[config.mk]
export PLATFORM = asap7
export DESIGN_NAME = ed_config_sequencer
export DESIGN_NICKNAME = d
export VERILOG_FILES = /design/src/rtl/ed_pkg.sv /design/src/rtl/ed_settings_decode.sv /design/src/rtl/ed_config_sequencer.sv
export SDC_FILE = /design/constraint.sdc
export NUM_CORES = 1
export LEC_CHECK = 0
export BUFFER_PORTS_ARGS = -buffer_cell BUFx2_ASAP7_75t_R
export CORE_ASPECT_RATIO = 0.9
export CORE_MARGIN = 1.2
export CORE_UTILIZATION = 60
export CORNER = BC
export DETAILED_ROUTE_END_ITERATION = 10
export PLACE_DENSITY_LB_ADDON = 0.08
export SLEW_MARGIN = 20
export SYNTH_ARGS = -nofsm -noshare
export SYNTH_HDL_FRONTEND = slang
export SYNTH_SLANG_ARGS = --single-unit
[constraint.sdc]
# times in ps, capacitances in fF
create_clock -name clock -period 500 [get_ports clock]
set_clock_uncertainty 10 [all_clocks]
set_input_delay 75 -clock clock [delete_from_list [all_inputs] [get_ports clock]]
set_output_delay 75 -clock clock [all_outputs]
set_load 5 [all_outputs]
[src/rtl/ed_pkg.sv]
// Shared types and constants for the energy-detection configuration sequencer.
// Status layout: {state[2:0], 11'b0, err_timeout, err_ws, dropped_cnt[15:0]}.
package ed_pkg;

   typedef enum logic [2:0] {
      ST_IDLE  = 3'd0,
      ST_LOAD  = 3'd1,
      ST_RUN   = 3'd2,
      ST_DRAIN = 3'd3,
      ST_FLUSH = 3'd4
   } ed_state_t;

   localparam logic [7:0] DEF_TH_ADDR   = 8'd1;
   localparam logic [7:0] DEF_WS_ADDR   = 8'd3;
   localparam logic [7:0] DEF_CTRL_ADDR = 8'd5;

   localparam int COMMIT_BIT = 0;
   localparam int ENABLE_BIT = 1;

   localparam int STATUS_STATE_LSB       = 29;
   localparam int STATUS_ERR_TIMEOUT_BIT = 17;
   localparam int STATUS_ERR_WS_BIT      = 16;
   localparam int STATUS_DROP_LSB        = 0;

endpackage

[src/rtl/ed_settings_decode.sv]
// Settings-bus decoder: holds the pending threshold/window registers and the
// enable/commit requests, plus same-cycle views of the requests for the FSM.
module ed_settings_decode
   import ed_pkg::*;
#(
   parameter logic [7:0]  TH_ADDR   = DEF_TH_ADDR,
   parameter logic [7:0]  WS_ADDR   = DEF_WS_ADDR,
   parameter logic [7:0]  CTRL_ADDR = DEF_CTRL_ADDR,
   parameter logic [31:0] TH_RESET  = 32'hFFFF_FFFF,
   parameter logic [9:0]  WS_RESET  = 10'd64
) (
   input  logic        clock,
   input  logic        reset,
   input  logic        set_stb,
   input  logic [7:0]  set_addr,
   input  logic [31:0] set_data,
   input  logic        load_ack,
   output logic [31:0] pending_th,
   output logic [9:0]  pending_ws,
   output logic        en_req,
   output logic        commit_req,
   output logic        ctrl_wr,
   output logic        en_req_eff,
   output logic        commit_eff
);

   logic th_wr;
   logic ws_wr;

   // The FSM reacts to a CTRL write in the same cycle it appears on the bus.
   always_comb begin
      th_wr      = set_stb && (set_addr == TH_ADDR);
      ws_wr      = set_stb && (set_addr == WS_ADDR);
      ctrl_wr    = set_stb && (set_addr == CTRL_ADDR);
      en_req_eff = ctrl_wr ? set_data[ENABLE_BIT] : en_req;
      commit_eff = commit_req || (ctrl_wr && set_data[COMMIT_BIT]);
   end

   always_ff @(posedge clock or negedge reset) begin
      if (!reset) begin
         pending_th <= TH_RESET;
         pending_ws <= WS_RESET;
         en_req     <= 1'b0;
         commit_req <= 1'b0;
      end else begin
         if (th_wr)
            pending_th <= set_data;
         if (ws_wr)
            pending_ws <= set_data[9:0];
         if (ctrl_wr)
            en_req <= set_data[ENABLE_BIT];
         // LOAD absorbs any commit that arrived while it was already on its way.
         if (load_ack)
            commit_req <= 1'b0;
         else if (ctrl_wr && set_data[COMMIT_BIT])
            commit_req <= 1'b1;
      end
   end

endmodule

[src/rtl/ed_config_sequencer.sv]
// Configuration/flush sequencer: gates samples into the energy-detection datapath
// and swaps threshold/window only after drain and flush.
module ed_config_sequencer
   import ed_pkg::*;
#(
   parameter logic [7:0]  TH_ADDR       = DEF_TH_ADDR,
   parameter logic [7:0]  WS_ADDR       = DEF_WS_ADDR,
   parameter logic [7:0]  CTRL_ADDR     = DEF_CTRL_ADDR,
   parameter logic [31:0] TH_RESET      = 32'hFFFF_FFFF,
   parameter logic [9:0]  WS_RESET      = 10'd64,
   parameter int          FLUSH_CYCLES  = 4,
   parameter int          DRAIN_TIMEOUT = 4096
) (
   input  logic        clock,
   input  logic        reset,
   input  logic        set_stb,
   input  logic [7:0]  set_addr,
   input  logic [31:0] set_data,
   input  logic        dv_in,
   input  logic        dp_idle,
   output logic        dv_gated,
   output logic        dp_enable,
   output logic        dp_sclr,
   output logic [31:0] th_value,
   output logic [9:0]  window_size,
   output logic        cfg_done,
   output logic [31:0] status
);

   localparam int TMAX = (DRAIN_TIMEOUT > FLUSH_CYCLES) ? DRAIN_TIMEOUT : FLUSH_CYCLES;
   localparam int TW   = $clog2(TMAX + 1);

   ed_state_t      state;
   logic [TW-1:0]  timer;
   logic [15:0]    dropped_cnt;
   logic           err_timeout;
   logic           err_ws;
   logic [31:0]    pending_th;
   logic [9:0]     pending_ws;
   logic           en_req;
   logic           commit_req;
   logic           ctrl_wr;
   logic           en_req_eff;
   logic           commit_eff;
   logic           load_ack;

   assign load_ack = (state == ST_LOAD);
   assign dv_gated = dv_in & dp_enable;

   ed_settings_decode #(
      .TH_ADDR   (TH_ADDR),
      .WS_ADDR   (WS_ADDR),
      .CTRL_ADDR (CTRL_ADDR),
      .TH_RESET  (TH_RESET),
      .WS_RESET  (WS_RESET)
   ) u_decode (
      .clock      (clock),
      .reset      (reset),
      .set_stb    (set_stb),
      .set_addr   (set_addr),
      .set_data   (set_data),
      .load_ack   (load_ack),
      .pending_th (pending_th),
      .pending_ws (pending_ws),
      .en_req     (en_req),
      .commit_req (commit_req),
      .ctrl_wr    (ctrl_wr),
      .en_req_eff (en_req_eff),
      .commit_eff (commit_eff)
   );

   // Outputs are registered alongside the state so they change on the transition edge.
   always_ff @(posedge clock or negedge reset) begin
      if (!reset) begin
         state       <= ST_IDLE;
         dp_enable   <= 1'b0;
         dp_sclr     <= 1'b1;
         cfg_done    <= 1'b0;
         timer       <= '0;
         th_value    <= TH_RESET;
         window_size <= WS_RESET;
         err_timeout <= 1'b0;
         err_ws      <= 1'b0;
         dropped_cnt <= '0;
      end else begin
         cfg_done <= 1'b0;
         if (ctrl_wr) begin
            err_timeout <= 1'b0;
            err_ws      <= 1'b0;
            dropped_cnt <= '0;
         end else if (dv_in && !dp_enable && (state != ST_IDLE) && (dropped_cnt != 16'hFFFF)) begin
            dropped_cnt <= dropped_cnt + 16'd1;
         end

         case (state)
            ST_IDLE: begin
               if (en_req_eff)
                  state <= ST_LOAD;
            end
            ST_LOAD: begin
               th_value <= pending_th;
               if (pending_ws == 10'd0)
                  err_ws <= 1'b1;
               else
                  window_size <= pending_ws;
               cfg_done <= 1'b1;
               if (en_req_eff) begin
                  state     <= ST_RUN;
                  dp_enable <= 1'b1;
                  dp_sclr   <= 1'b0;
               end else begin
                  state   <= ST_IDLE;
                  dp_sclr <= 1'b1;
               end
            end
            ST_RUN: begin
               if (!en_req_eff || commit_eff) begin
                  state     <= ST_DRAIN;
                  dp_enable <= 1'b0;
                  timer     <= '0;
               end
            end
            ST_DRAIN: begin
               if (dp_idle || (timer == TW'(DRAIN_TIMEOUT - 1))) begin
                  if (!dp_idle)
                     err_timeout <= 1'b1;
                  timer   <= '0;
                  dp_sclr <= 1'b1;
                  state   <= en_req_eff ? ST_FLUSH : ST_IDLE;
               end else begin
                  timer <= timer + 1'b1;
               end
            end
            ST_FLUSH: begin
               if (timer == TW'(FLUSH_CYCLES - 1)) begin
                  timer   <= '0;
                  dp_sclr <= 1'b0;
                  state   <= ST_LOAD;
               end else begin
                  timer <= timer + 1'b1;
               end
            end
            default: begin
               state     <= ST_IDLE;
               dp_enable <= 1'b0;
               dp_sclr   <= 1'b1;
            end
         endcase
      end
   end

   always_comb begin
      status = '0;
      status[STATUS_STATE_LSB +: 3]     = state;
      status[STATUS_ERR_TIMEOUT_BIT]    = err_timeout;
      status[STATUS_ERR_WS_BIT]         = err_ws;
      status[STATUS_DROP_LSB +: 16]     = dropped_cnt;
   end

endmodule

* Word level (Yosys, flattened, before mapping)
Cells that the tools add are included.
Word-level totals: bits in registers 123, input bits 45, output and inout port bits 78, word-level logic and storage cells 91
Cells by class: $add $sub $neg 2, equal/unequal tests 15, muxes and demuxes 31, bitwise operators 4, reduce and logical (&&, ||, !) cells 25
Operators with widths (count):
- 13-bit 2-to-1 mux | 3
- 13-bit case mux with 3 select lines | 1
- 16-bit 2-to-1 mux | 2
- 16-bit by 1-bit adder with 16-bit output, second input constant | 1
- 1-bit 2-to-1 mux | 16
- 16-bit inequality test, second input constant | 1
- 3-bit 2-to-1 mux | 5
- 3-bit case mux with 5 select lines | 1
- 13-bit by 1-bit adder with 13-bit output, second input constant | 1
- 13-bit by 12-bit equality test with 1-bit output, second input constant | 1
- 13-bit by 2-bit equality test with 1-bit output, second input constant | 1
- 10-bit zero test | 1
- 2-bit inequality test, second input constant | 5
- 8-bit by 1-bit equality test with 1-bit output, second input constant | 1
- 8-bit by 2-bit equality test with 1-bit output, second input constant | 1
- 8-bit by 3-bit equality test with 1-bit output, second input constant | 1
- 1-bit logical AND | 7
- 3-bit by 2-bit equality test with 1-bit output, second input constant | 2
- 3-bit AND reduction | 2
- 3-bit nonzero test | 2
- 1-bit case mux with 4 select lines | 1
- 2-bit AND reduction | 2
- 4-bit AND reduction | 1
- 2-bit nonzero test | 2
- other kinds (11) | 16

* Depth between registers and ports, before layout
Gate-level depths: netlist (run 1).
word-level depth 7, depth in mapped cells 7, mapped depth without buffers 5

* Hierarchy
A second synthesis (run 1) with hierarchy kept.
Unflattened totals: cell total of the unflattened synthesis 629, area total of the unflattened synthesis 88.807 um^2
Modules (own cells, without submodules):
- ed_config_sequencer | times used 1, cells an instance 431, area each 59.603 um^2, seq. area each 29.947 um^2
- ed_settings_decode | times used 1, cells an instance 198, area each 29.204 um^2, seq. area each 16.680 um^2

* Least setup slack after synthesis (run 1)
OpenSTA, ideal clock, no wires.
path kind in2reg, start in set_addr[5], end reg timer[11], setup time 14.8 ps, data arrival time 244.5 ps, required time 475.2 ps, setup slack 230.7 ps, cell stages on the path 7, buffers on the path 2, cell sequence OR4x1 OR5x1 BUFx2 NAND2x1 AO32x2 BUFx6f AO221x2
Between the ends: cells in the longest elaborated chain, start to end 7, elaborated cells between the ends (all ways) 9, those cells by class eq/ne: 2; mux: 1; reduce/logical: 6
RTL lines:
- from (decl) | RTL line ed_config_sequencer.sv:17 | input logic [7:0] set_addr,
- 8-bit by 3-bit equality test with 1-bit output (*) | RTL line ed_settings_decode.sv:34 | ctrl_wr = set_stb && (set_addr == CTRL_ADDR);
- 1-bit logical AND (*) | RTL line ed_settings_decode.sv:34
- 1-bit 2-to-1 mux / 1-bit logical AND (equally long branches) | RTL line ed_settings_decode.sv:35, ed_settings_decode.sv:36
- 1-bit zero test / 1-bit logical OR (equally long branches) | RTL line ed_config_sequencer.sv:117, ed_settings_decode.sv:36
- 1-bit logical OR (*) | RTL line ed_config_sequencer.sv:117 | if (!en_req_eff || commit_eff) begin
- 2-bit inequality test (no source line) (*)
- 2-bit AND reduction (no source line) (*)
- to (signal assigned) | RTL line ed_config_sequencer.sv:131 | timer <= timer + 1'b1;
- to (signal assigned) | RTL line ed_config_sequencer.sv:140 | timer <= timer + 1'b1;
- to (decl) | RTL line ed_config_sequencer.sv:34 | logic [TW-1:0] timer;
Every way passes the cells marked *; elsewhere a longest branch is shown, timed or not. A chain may end at the register's enable or synchronous reset.

* Worst setup path in the final report (run 1)
start reg state[2], end reg th_value[8]
Between the ends: cells in the longest elaborated chain, start to end 1
RTL lines:
- from (decl) | RTL line ed_config_sequencer.sv:33 | ed_state_t state;
- from (signal assigned) | RTL line ed_config_sequencer.sv:129 | state <= en_req_eff ? ST_FLUSH : ST_IDLE;
- 3-bit by 1-bit equality test with 1-bit output | RTL line ed_config_sequencer.sv:95 | case (state)
- to (signal assigned) | RTL line ed_config_sequencer.sv:101 | th_value <= pending_th;
- to (decl) | RTL line ed_config_sequencer.sv:24 | output logic [31:0] th_value,
No other way between the ends.

==> out/qor.yml, run 1 <==
outcome: "finished clean"
synthFlopType: "DFFASRHQNx1_ASAP7_75t_R"
worstPathBufferInverterCount: 1
synth_top_cells_by_area: "DFFASRHQNx1_ASAP7_75t_R, OA21x2_ASAP7_75t_R, NAND2x1_ASAP7_75t_R, AO21x1_ASAP7_75t_R, NOR2x1_ASAP7_75t_R"
area_growth_syn_to_layout_pct: 21.4
worstSkewPairLatency_ps: 62
crit_path_end_kind: "flip-flop"
final_max_slew_viol_count: 0
die_h_um: 13.8
fmax_ghz: 3.44
io_pins: 123
nets: 856
final_layout_size_suffix_gt1_share_pct: 30.5
global_route.usage.total_pct: 9.82
warnings_from_yosys: 1
synth_top_area_cell: "DFFASRHQNx1_ASAP7_75t_R"
fp.dieArea_um2: 209
cts.repair.resized: 0
ys_async_sr_fraction_pct: 100
drc_violations: 0
ant_nets: 0
yosysSeqAreaShare_pct: 53.5
postSynthCellCount: 589
final_core_util_pct: 75.7
final.period_utilization_pct: 58.1
initial_utilization_pct: 62.3
crit_path_frequent_cell: "NAND2x1_ASAP7_75t_R"
detailroute.via_count: 6035
post-dp-hpwl_um: 1170
detail_route.vias_per_cell: 6.66
final_weighted_congestion_in_routability_driven_placement: 0.568
setup_tns_ps: 0
power_per_cell_area_mw_per_mm2: 13100
global_route_wire_length_before_repair_um: 2690
tritoncts: "done"
postSynthAreaPerCell_um2: 0.148
final.hold.worst_slack_ps: 15.7
fillCellCount: 715
clockRootBuffer: "BUFx4_ASAP7_75t_R"
period_needed_ps: 291
netlist.area_leader.share_pct: 53.5
cts.htree.levels: 4
drt_first_pass_iters: 4
vdd_ir_drop_max_mv: 3.82
chipWidth_um: 15.1
crit_path_cell_trace: "NAND2x1, OR2x2, INVx2, NAND2x1, OA21x2"
number_of_buffers_between_clock_root_and_the_deepest_sink: 2
critPathTopFamily: "simple AND/OR/NAND/NOR gates"
gr-total-overflow: 0
cp_slowest_stage_delay_ps: 66
number_of_cell_rows: 41
placement.io_buffers: 111
post-cts-setup-buffer-count: 0
critical_path_required_ps: 536
synth.cells.most_frequent: "DFFASRHQNx1_ASAP7_75t_R, INVx1_ASAP7_75t_R, NAND2x1_ASAP7_75t_R"
avgRoutedWirePerCell_um: 1.80
worst_setup_path_class: "flip-flop to flip-flop"
cell_with_the_most_instances_after_synthesis: "DFFASRHQNx1_ASAP7_75t_R"
synth.lib_cells_used.distinct: 36
worst_path_max_delay_cell: "DFFASRHQNx1_ASAP7_75t_R"
critPathArrivalTime_ps: 327
total_wirelength_of_the_detailed_routed_design_um: 1630
first_iter_violations: 121
transition_time_at_the_pin_with_the_least_slew_margin_ps: 252
slew_headroom_pct: 21.1
via_count_of_the_first_global_routing_pass: 5560
max_cap_violations: 0
rsz0062_at_grt: "false"
grt_max_degree: 69
timing.critical_path.fanout_max: 68
cts_inserted_buffers: 17
count_of_antenna_diodes_in_the_layout: 0
clock_sink_count: 123
clkTransAtPathRegs_ps: 11
timing.final.hold_violations: 0
synth_seq_cells: 123
crit_path_start_kind: "flip-flop"
finish_stage_setup_viols: 0
placeableCoreArea_um2: 140
min_path_type: "primary input to flip-flop"
syn-cell-area_um2: 87.2
pleak_nw: 56.4
cts-hold-fix-buffers: 0
cell families after synthesis:
group | count (synthesis) | share of synthesized area [%]
compound gates | 135 | 16.5
xor+xnor | 9 | 1.66
buf+inv | 131 | 8.14
flops | 123 | 53.5
other cells | 2 | 0.100
simple gates | 189 | 20.1
cells in the final DEF, fill, tap and decap left out, types with 2 or more instances in the layout:
cell,n
DFFASRHQNx1_ASAP7_75t_R,123
TIEHIx1_ASAP7_75t_R,123
BUFx2_ASAP7_75t_R,111
INVx1_ASAP7_75t_R,88
NAND2x1_ASAP7_75t_R,63
OA21x2_ASAP7_75t_R,57
AO21x1_ASAP7_75t_R,47
NOR2x1_ASAP7_75t_R,44
AND2x2_ASAP7_75t_R,18
BUFx10_ASAP7_75t_R,16
AND3x1_ASAP7_75t_R,12
OR3x1_ASAP7_75t_R,12
AND4x1_ASAP7_75t_R,11
TIELOx1_ASAP7_75t_R,11
XNOR2x2_ASAP7_75t_R,9
OR2x2_ASAP7_75t_R,8
OR5x1_ASAP7_75t_R,7
AO32x1_ASAP7_75t_R,6
INVx3_ASAP7_75t_R,6
AOI22x1_ASAP7_75t_R,5
OR4x1_ASAP7_75t_R,4
NAND3x1_ASAP7_75t_R,4
BUFx12_ASAP7_75t_R,4
NOR3x1_ASAP7_75t_R,3
AO31x2_ASAP7_75t_R,3
AOI21x1_ASAP7_75t_R,3
BUFx3_ASAP7_75t_R,3
OAI21x1_ASAP7_75t_R,2
OAI22x1_ASAP7_75t_R,2
OA211x2_ASAP7_75t_R,2
AO221x2_ASAP7_75t_R,2
BUFx8_ASAP7_75t_R,2
metrics by stage:
| step | total power, mW | cells | setup WS (ps) | cell area (um^2) |
|---|---|---|---|---|
| after floorplan | 0.852 | 721 | 231 | 93.0 |
| after global placement | 0.962 | 874 | 194 | 101 |
| after detailed placement | 0.967 | 874 | 188 | 101 |
| after CTS | 1.39 | 906 | 223 | 106 |
| after global routing | 1.43 | 906 | 208 | 106 |
| final | 1.39 | 906 | 209 | 106 |
metal layers:
metal | vias up | wire length, um | GRT usage [%]
M3 | 482 | 778 | 18.4
M7 | - | 0 | 0
M2 | 3265 | 568 | 22.3
M4 | 76 | 218 | 5.03
M6 | 0 | 0 | 0
M1 | 2212 | - | -
M5 | 0 | 63 | 3.06
power breakdown:
part,total (mW),internal (mW),switching (mW)
registers,0.515,0.461,0.0541
clock network,0.427,0.271,0.156
logic,0.446,0.183,0.263
total,1.39,0.914,0.473
final timing paths:
kind                                         from                       to  slack [ps]  cells after the start
max                                      state[2]              th_value[8]         209                      5
min                                  set_data[26]  u_decode.pending_th[26]          16                      2
max reg2reg                              state[2]              th_value[8]         209                      5
min reg2reg                u_decode.pending_ws[7]           window_size[7]          28                      1
max in group asynchronous                   reset             th_value[29]         314                      2
min in group asynchronous                   reset   u_decode.pending_ws[5]          31                      1
final cells by class:
type                    count  area [um^2]  area share [%]
flip-flops and latches    123         46.6            44.0
multi-input cells         333         33.4            31.6
repair buffers            113         8.28            7.82
tie cells                 134         5.86            5.54
clock buffers              24         4.72            4.46
inverters                  89         3.91            3.69
well taps                  82         2.39            2.26
clock inverters             8        0.627           0.592
registers in the layout, indices dropped and copies added, names as in the netlist, 3 cells and up:
register,flops
state,3
th_value,32
u_decode.pending_th,32
dropped_cnt,16
u_decode.pending_ws,10
window_size,10
timer,13
No activity file was read; power rests on OpenSTA's default activity.
==> run 2: changes to the inputs <==
--- a/config.mk
+++ b/config.mk
@@ -8,7 +8,7 @@
 export BUFFER_PORTS_ARGS = -buffer_cell BUFx2_ASAP7_75t_R
 export CORE_ASPECT_RATIO = 0.9
 export CORE_MARGIN = 1.2
-export CORE_UTILIZATION = 60
+export CORE_UTILIZATION = 57
 export CORNER = BC
 export DETAILED_ROUTE_END_ITERATION = 10
 export PLACE_DENSITY_LB_ADDON = 0.08
==> constraint.sdc (replaced) <==
# times in ps, capacitances in fF
create_clock -name clock -period 272 [get_ports clock]
set_clock_uncertainty 10 [all_clocks]
set_input_delay 40.8 -clock clock [delete_from_list [all_inputs] [get_ports clock]]
set_output_delay 40.8 -clock clock [all_outputs]
set_load 5 [all_outputs]
==> run 2 against run 1 <==
Against the previous run: critical endpoint is now dropped_cnt[10]; sequential power is 83% higher; critical path depth unchanged; fmax is 21% higher; first-iteration DRC count up 31%; register-to-register slack worse by 180 ps; total power is 84% higher; core utilization increased by 0.66 points; non-clock buffer count rose by 82; clock-buffer cell count decreased by 4; largest power group unchanged; worst hold slack worse by 11 ps; setup slack got worse by 180 ps; wire length up 6.8%.
==> out/qor.yml, run 2 (synthesis results as in run 1) <==
outcome: "finished clean"
final_max_slew_viol_count: 0
fp.dieArea_um2: 218
cts.repair.resized: 0
fillCellCount: 748
slew_headroom_pct: 65.8
max_cap_violations: 0
r2r_setup_slack_ps: 33
drt_first_pass_iters: 4
number_of_cell_rows: 42
place.detailed.instances: 890
die_h_um: 14.1
tritoncts: "done"
power_share_of_the_combinational_group_pct: 33.6
global_route.usage.total_pct: 9.97
final_common_cell: "BUFx2_ASAP7_75t_R"
ant_nets: 0
worst_r2r_endpoint: "dropped_cnt[10]"
avgRoutedWirePerCell_um: 1.76
grt_max_degree: 47
layout.cell_area.non_filler_um2: 112
gr-total-overflow: 0
timing.final.hold_violations: 0
seq_power_share_pct: 36.9
hold_end: "u_decode.pending_th[27]"
clockRootBuffer: "BUFx4_ASAP7_75t_R"
rr_worst_depth: 5
place_area_um2: 102
nets: 938
start_point_of_the_worst_min_delay_path: "set_data[27]"
reg.largest.list: "th_value (32), u_decode.pending_th (32), dropped_cnt (16)"
area_growth_syn_to_layout_pct: 28.7
cts-hold-fix-buffers: 67
post-cts-setup-buffer-count: 0
worst_setup_path_class: "flip-flop to flip-flop"
via_count_of_the_first_global_routing_pass: 5884
detailroute.via_count: 6437
clock_power_share_pct: 29.5
fmax_ghz: 4.18
power_per_cell_area_mw_per_mm2: 22800
final_layout_size_suffix_gt1_share_pct: 36.8
sw_frac_of_total_pct: 35.3
final-instance-count-excl-fill: 990
critical_path_required_ps: 310
period_needed_ps: 239
number_of_buffers_between_clock_root_and_the_deepest_sink: 2
first_iter_violations: 159
final.period_utilization_pct: 88.0
chipWidth_um: 15.4
crit_path_end_kind: "flip-flop"
clkTransAtPathRegs_ps: 13
pleak_nw: 61.3
cts_inserted_buffers: 17
crit_path_start_kind: "flip-flop"
most_frequent_cells_in_the_layout: "BUFx2_ASAP7_75t_R, DFFASRHQNx1_ASAP7_75t_R, TIEHIx1_ASAP7_75t_R"
placeableCoreArea_um2: 147
min_path_cells: 4
worstSkewPairLatency_ps: 62
sequential_cell_area_um2: 46.6
area_taken_by_multi_input_logic_gates_um2: 33.4
detail_route.vias_per_cell: 6.50
placement.io_buffers: 111
cts.htree.levels: 4
switching_power_mw: 0.902
vdd_ir_drop_max_mv: 6.86
startpoint: "dropped_cnt[1]"
final.hold.worst_slack_ps: 4.33
drc_violations: 0
timing.critical_path.fanout_max: 10
initial_utilization_pct: 59.3
min_path_type: "primary input to flip-flop"
critPathArrivalTime_ps: 278
total_wirelength_of_the_detailed_routed_design_um: 1740
setup_tns_ps: 0
post-dp-hpwl_um: 1230
rsz0062_at_grt: "false"
transition_time_at_the_pin_with_the_least_slew_margin_ps: 109
global_route_wire_length_before_repair_um: 2820
io_pins: 123
cellInternalPower_mw: 1.65
clock_sink_count: 123
rr_startpoint: "dropped_cnt[1]"
finish_stage_setup_viols: 0
final_weighted_congestion_in_routability_driven_placement: 0.568
count_of_antenna_diodes_in_the_layout: 0
-- run 2: cell types whose count changed in the layout (fill, tap and decap cells not counted) --
cell,previous run,this run
BUFx2_ASAP7_75t_R,111,178
BUFx3_ASAP7_75t_R,3,11
BUFx6f_ASAP7_75t_R,0,6
INVx5_ASAP7_75t_R,1,4
BUFx8_ASAP7_75t_R,2,0
BUFx12_ASAP7_75t_R,4,3
INVx4_ASAP7_75t_R,1,2
-- run 2: worst max path at each step --
stage                           end  cells after the start
floorplan                 timer[11]                      7
global placement          timer[11]                      6
detailed placement  dropped_cnt[10]                      5
CTS                 dropped_cnt[10]                      5
global route        dropped_cnt[10]                      5
finish              dropped_cnt[10]                      5
-- run 2: critical path: stages, from the launching register on --
cell and delay [ps]:
DFFASRHQNx1_ASAP7_75t_R 52, OR5x1_ASAP7_75t_R 43, OR4x1_ASAP7_75t_R 51, NAND3x1_ASAP7_75t_R 29, XNOR2x2_ASAP7_75t_R 25, AND2x2_ASAP7_75t_R 14
-- run 2: metrics by stage --
step           total power, mW  utilization, %  worst slack (ps)
2_1_floorplan             1.57               -              36.9
3_3_place_gp              1.78            69.5              39.7
3_5_place_dp              1.79            69.5              36.2
4_1_cts                   2.56            76.3              34.2
5_1_grt                   2.63            76.3              28.7
6_report                  2.55            76.3              32.8
-- run 2: cell type report --
class	count	share of cell area, %
tie	134	5.22
inverter	89	3.48
clock inverter	12	0.910
sequential	123	41.6
multi-input combinational	333	29.8
clock buffer	20	3.63
timing repair buffer	195	13.2
tap	84	2.18
-- run 2: power groups by stage --
stage                     combinational (mW)  clock [mW]  sequential, mW
after CTS                              0.860       0.760           0.944
after detailed placement               0.835           0           0.956
final                                  0.857       0.753           0.943
after global routing                   0.895       0.782           0.951
after floorplan                        0.624           0           0.942
after global placement                 0.826           0           0.954
-- run 2: routing by layer --
| metal | share of wire [%] | routed length [um] | GRT usage (%) | vias up |
|---|---|---|---|---|
| M1 | - | - | - | 2376 |
| M7 | 0 | 0 | 0 | - |
| M3 | 50 | 868 | 20.3 | 444 |
| M5 | 4.3 | 74 | 3.29 | 0 |
| M2 | 35 | 600 | 21.3 | 3539 |
| M6 | 0 | 0 | 0 | 0 |
| M4 | 11 | 195 | 4.16 | 78 |
==> run 3: changes to the inputs <==
--- a/config.mk
+++ b/config.mk
@@ -5,11 +5,13 @@
 export SDC_FILE = /design/constraint.sdc
 export NUM_CORES = 1
 export LEC_CHECK = 0
+export ABC_AREA = 1
 export BUFFER_PORTS_ARGS = -buffer_cell BUFx2_ASAP7_75t_R
 export CORE_ASPECT_RATIO = 0.9
 export CORE_MARGIN = 1.2
 export CORE_UTILIZATION = 57
 export CORNER = BC
+export CTS_CLUSTER_DIAMETER = 50
 export DETAILED_ROUTE_END_ITERATION = 10
 export PLACE_DENSITY_LB_ADDON = 0.08
 export SLEW_MARGIN = 20
==> run 3 against run 2 <==
Against the previous run: area after synthesis increased by 5.3%; die area rose by 4.5%; core utilization down 2.4 points; sequential power hardly changed; wire length increased by 4.8%; fmax decreased by 4.1%; critical path depth rose by 3; sequential share of layout area decreased by 1.8 points; combinational power is 35% higher; cell count rose by 6.8%; sequential cell count unchanged; clock power up 1%.
==> out/qor.yml, run 3 <==
seq_power_share_pct: 32.9
fillCellCount: 839
pleak_nw: 59.8
power_share_of_the_combinational_group_pct: 40.6
min_path_type: "primary input to flip-flop"
outcome: "finished clean"
power_per_cell_area_mw_per_mm2: 24500
crit_path_start_kind: "flip-flop"
die_h_um: 14.4
clock_power_share_pct: 26.6
switching_power_mw: 1.14
avgRoutedWirePerCell_um: 1.72
timing.final.hold_violations: 0
detailroute.via_count: 6467
placement.io_buffers: 111
final_common_cell: "BUFx2_ASAP7_75t_R"
critical_path_required_ps: 308
drt_first_pass_iters: 3
global_route.usage.total_pct: 9.95
initial_utilization_pct: 58.0
global_route_wire_length_before_repair_um: 2960
synth_top_area_cell: "DFFASRHQNx1_ASAP7_75t_R"
worst_r2r_endpoint: "dropped_cnt[14]"
final_max_slew_viol_count: 0
drc_violations: 0
placeableCoreArea_um2: 158
period_needed_ps: 249
start_point_of_the_worst_min_delay_path: "set_data[1]"
worst_setup_path_class: "flip-flop to flip-flop"
post-dp-hpwl_um: 1320
rr_startpoint: "dropped_cnt[0]"
rr_worst_depth: 8
crit_path_cell_trace: "NOR2x2, AND2x4, AND2x4, NAND2x2, OAI21x1, NAND2x2, NOR2x1, AOI21x1"
synth.lib_cells_used.distinct: 33
postSynthCellCount: 649
cts_inserted_buffers: 17
synthFlopType: "DFFASRHQNx1_ASAP7_75t_R"
worst_path_max_delay_cell: "DFFASRHQNx1_ASAP7_75t_R"
warnings_from_yosys: 1
timing.critical_path.fanout_max: 10
finish_stage_setup_viols: 0
ant_nets: 0
max_cap_violations: 0
transition_time_at_the_pin_with_the_least_slew_margin_ps: 128
post-layout-total-power_mw: 2.86
final.period_utilization_pct: 91.7
detail_route.vias_per_cell: 6.12
critPathArrivalTime_ps: 285
synth.cells.most_frequent: "DFFASRHQNx1_ASAP7_75t_R, INVx1_ASAP7_75t_R, NAND2x1_ASAP7_75t_R"
io_pins: 123
count_of_antenna_diodes_in_the_layout: 0
reg.largest.list: "th_value (32), u_decode.pending_th (32), dropped_cnt (16)"
startpoint: "dropped_cnt[0]"
most_frequent_cells_in_the_layout: "BUFx2_ASAP7_75t_R, DFFASRHQNx1_ASAP7_75t_R, TIEHIx1_ASAP7_75t_R"
synth_seq_cells: 123
netlist.area_leader.share_pct: 50.8
final_weighted_congestion_in_routability_driven_placement: 0.571
clockRootBuffer: "BUFx4_ASAP7_75t_R"
fp.dieArea_um2: 228
total_wirelength_of_the_detailed_routed_design_um: 1820
nets: 1001
slew_headroom_pct: 60.1
tritoncts: "done"
gr-total-overflow: 0
worstSkewPairLatency_ps: 61
synth_top_cells_by_area: "DFFASRHQNx1_ASAP7_75t_R, NAND2x1_ASAP7_75t_R, NOR2x1_ASAP7_75t_R, OA21x2_ASAP7_75t_R, INVx1_ASAP7_75t_R"
clkTransAtPathRegs_ps: 12
critical_path_capture_point: "dropped_cnt[14]"
ys_async_sr_fraction_pct: 100
vdd_ir_drop_max_mv: 6.70
cp_slowest_stage_delay_ps: 54
grt_max_degree: 63
cell_with_the_most_instances_after_synthesis: "DFFASRHQNx1_ASAP7_75t_R"
r2r_setup_slack_ps: 23
area_growth_syn_to_layout_pct: 27.5
cellInternalPower_mw: 1.73
fmax_ghz: 4.01
crit_path_end_kind: "flip-flop"
first_iter_violations: 185
yosysSeqAreaShare_pct: 50.8
sw_frac_of_total_pct: 39.6
postSynthAreaPerCell_um2: 0.142
post-cts-setup-buffer-count: 0
rsz0062_at_grt: "false"
final_layout_size_suffix_gt1_share_pct: 31.7
number_of_cell_rows: 44
chipWidth_um: 15.8
syn-cell-area_um2: 91.9
clock_sink_count: 123
final_core_util_pct: 73.9
number_of_buffers_between_clock_root_and_the_deepest_sink: 2
cts.htree.levels: 4
setup_tns_ps: 0
via_count_of_the_first_global_routing_pass: 6342
==> run 3: worst max-delay path: cells and delay by family (launching register included) <==
kind | cells | cell delay [ps]
compound gates | 2 | 41
simple gates | 6 | 125
flops | 1 | 54
==> run 3: layout make-up <==
cell class / count / area, um^2 / area share (%)
multi-input combinational: 380 / 37.6 / 32.1
tap: 88 / 2.57 / 2.19
timing repair buffer: 190 / 14.4 / 12.3
clock buffer: 20 / 4.07 / 3.47
inverter: 110 / 4.96 / 4.23
clock inverter: 12 / 1.05 / 0.896
tie: 134 / 5.86 / 5.00
sequential: 123 / 46.6 / 39.8
==> run 3: kinds of logic (layout without fill, tap and decap cells) <==
| logic type | after synthesis | after routing | share of synthesized area [%] |
|---|---|---|---|
| flip-flops | 123 | 123 | 50.8 |
| AND/OR/NAND/NOR | 229 | 229 | 23.7 |
| AO/OA/AOI/OAI | 148 | 148 | 16.7 |
| buffers and inverters | 144 | 332 | 8.24 |
| other | 2 | 134 | 0.0952 |
| XOR/XNOR | 3 | 3 | 0.524 |
==> run 3: how the worst min path moves through the flow <==
stage                                  end  slack [ps]  cells after the start
detailed placement             err_timeout          30                      1
global route        u_decode.pending_th[1]         0.6                      3
CTS                 u_decode.pending_ws[4]        0.05                      3
floorplan                          dp_sclr           5                      0
global placement               err_timeout          29                      1
finish              u_decode.pending_th[1]           3                      3
==> run 3: routing by layer <==
metal  track usage, %  wire, um  vias to the layer above
M6                  0         0                        0
M2               21.6       633                     3505
M3               20.1       916                      386
M5               3.21        76                        0
M1                  -         -                     2496
M4               3.90       196                       80
M7                  0         0                        -
==> run 3: power by group through the flow <==
stage	Clock, mW	Sequential [mW]	Combinational (mW)
floorplan	0	0.942	0.880
global placement	0	0.952	1.13
detailed placement	0	0.955	1.14
CTS	0.764	0.942	1.16
global route	0.786	0.950	1.21
finish	0.761	0.942	1.16
==> run 3: repair_timing <==
action / 4_1_cts / 5_1_grt
resized for setup: 0 / 0
hold buffers: 64 / 1
hold endpoints to repair: 59 / 6
==> run 3: metrics by stage <==
| stage | instances | setup slack, ps | area (um^2) | hold WS, ps |
|---|---|---|---|---|
| after floorplan | 781 | 40.4 | 97.6 | 5.01 |
| after global placement | 960 | 31.8 | 107 | 29.5 |
| after detailed placement | 960 | 27.0 | 107 | 30.3 |
| after CTS | 1056 | 23.7 | 117 | 0.0494 |
| after global routing | 1057 | 16.2 | 117 | 0.602 |
| final | 1057 | 22.6 | 117 | 2.86 |
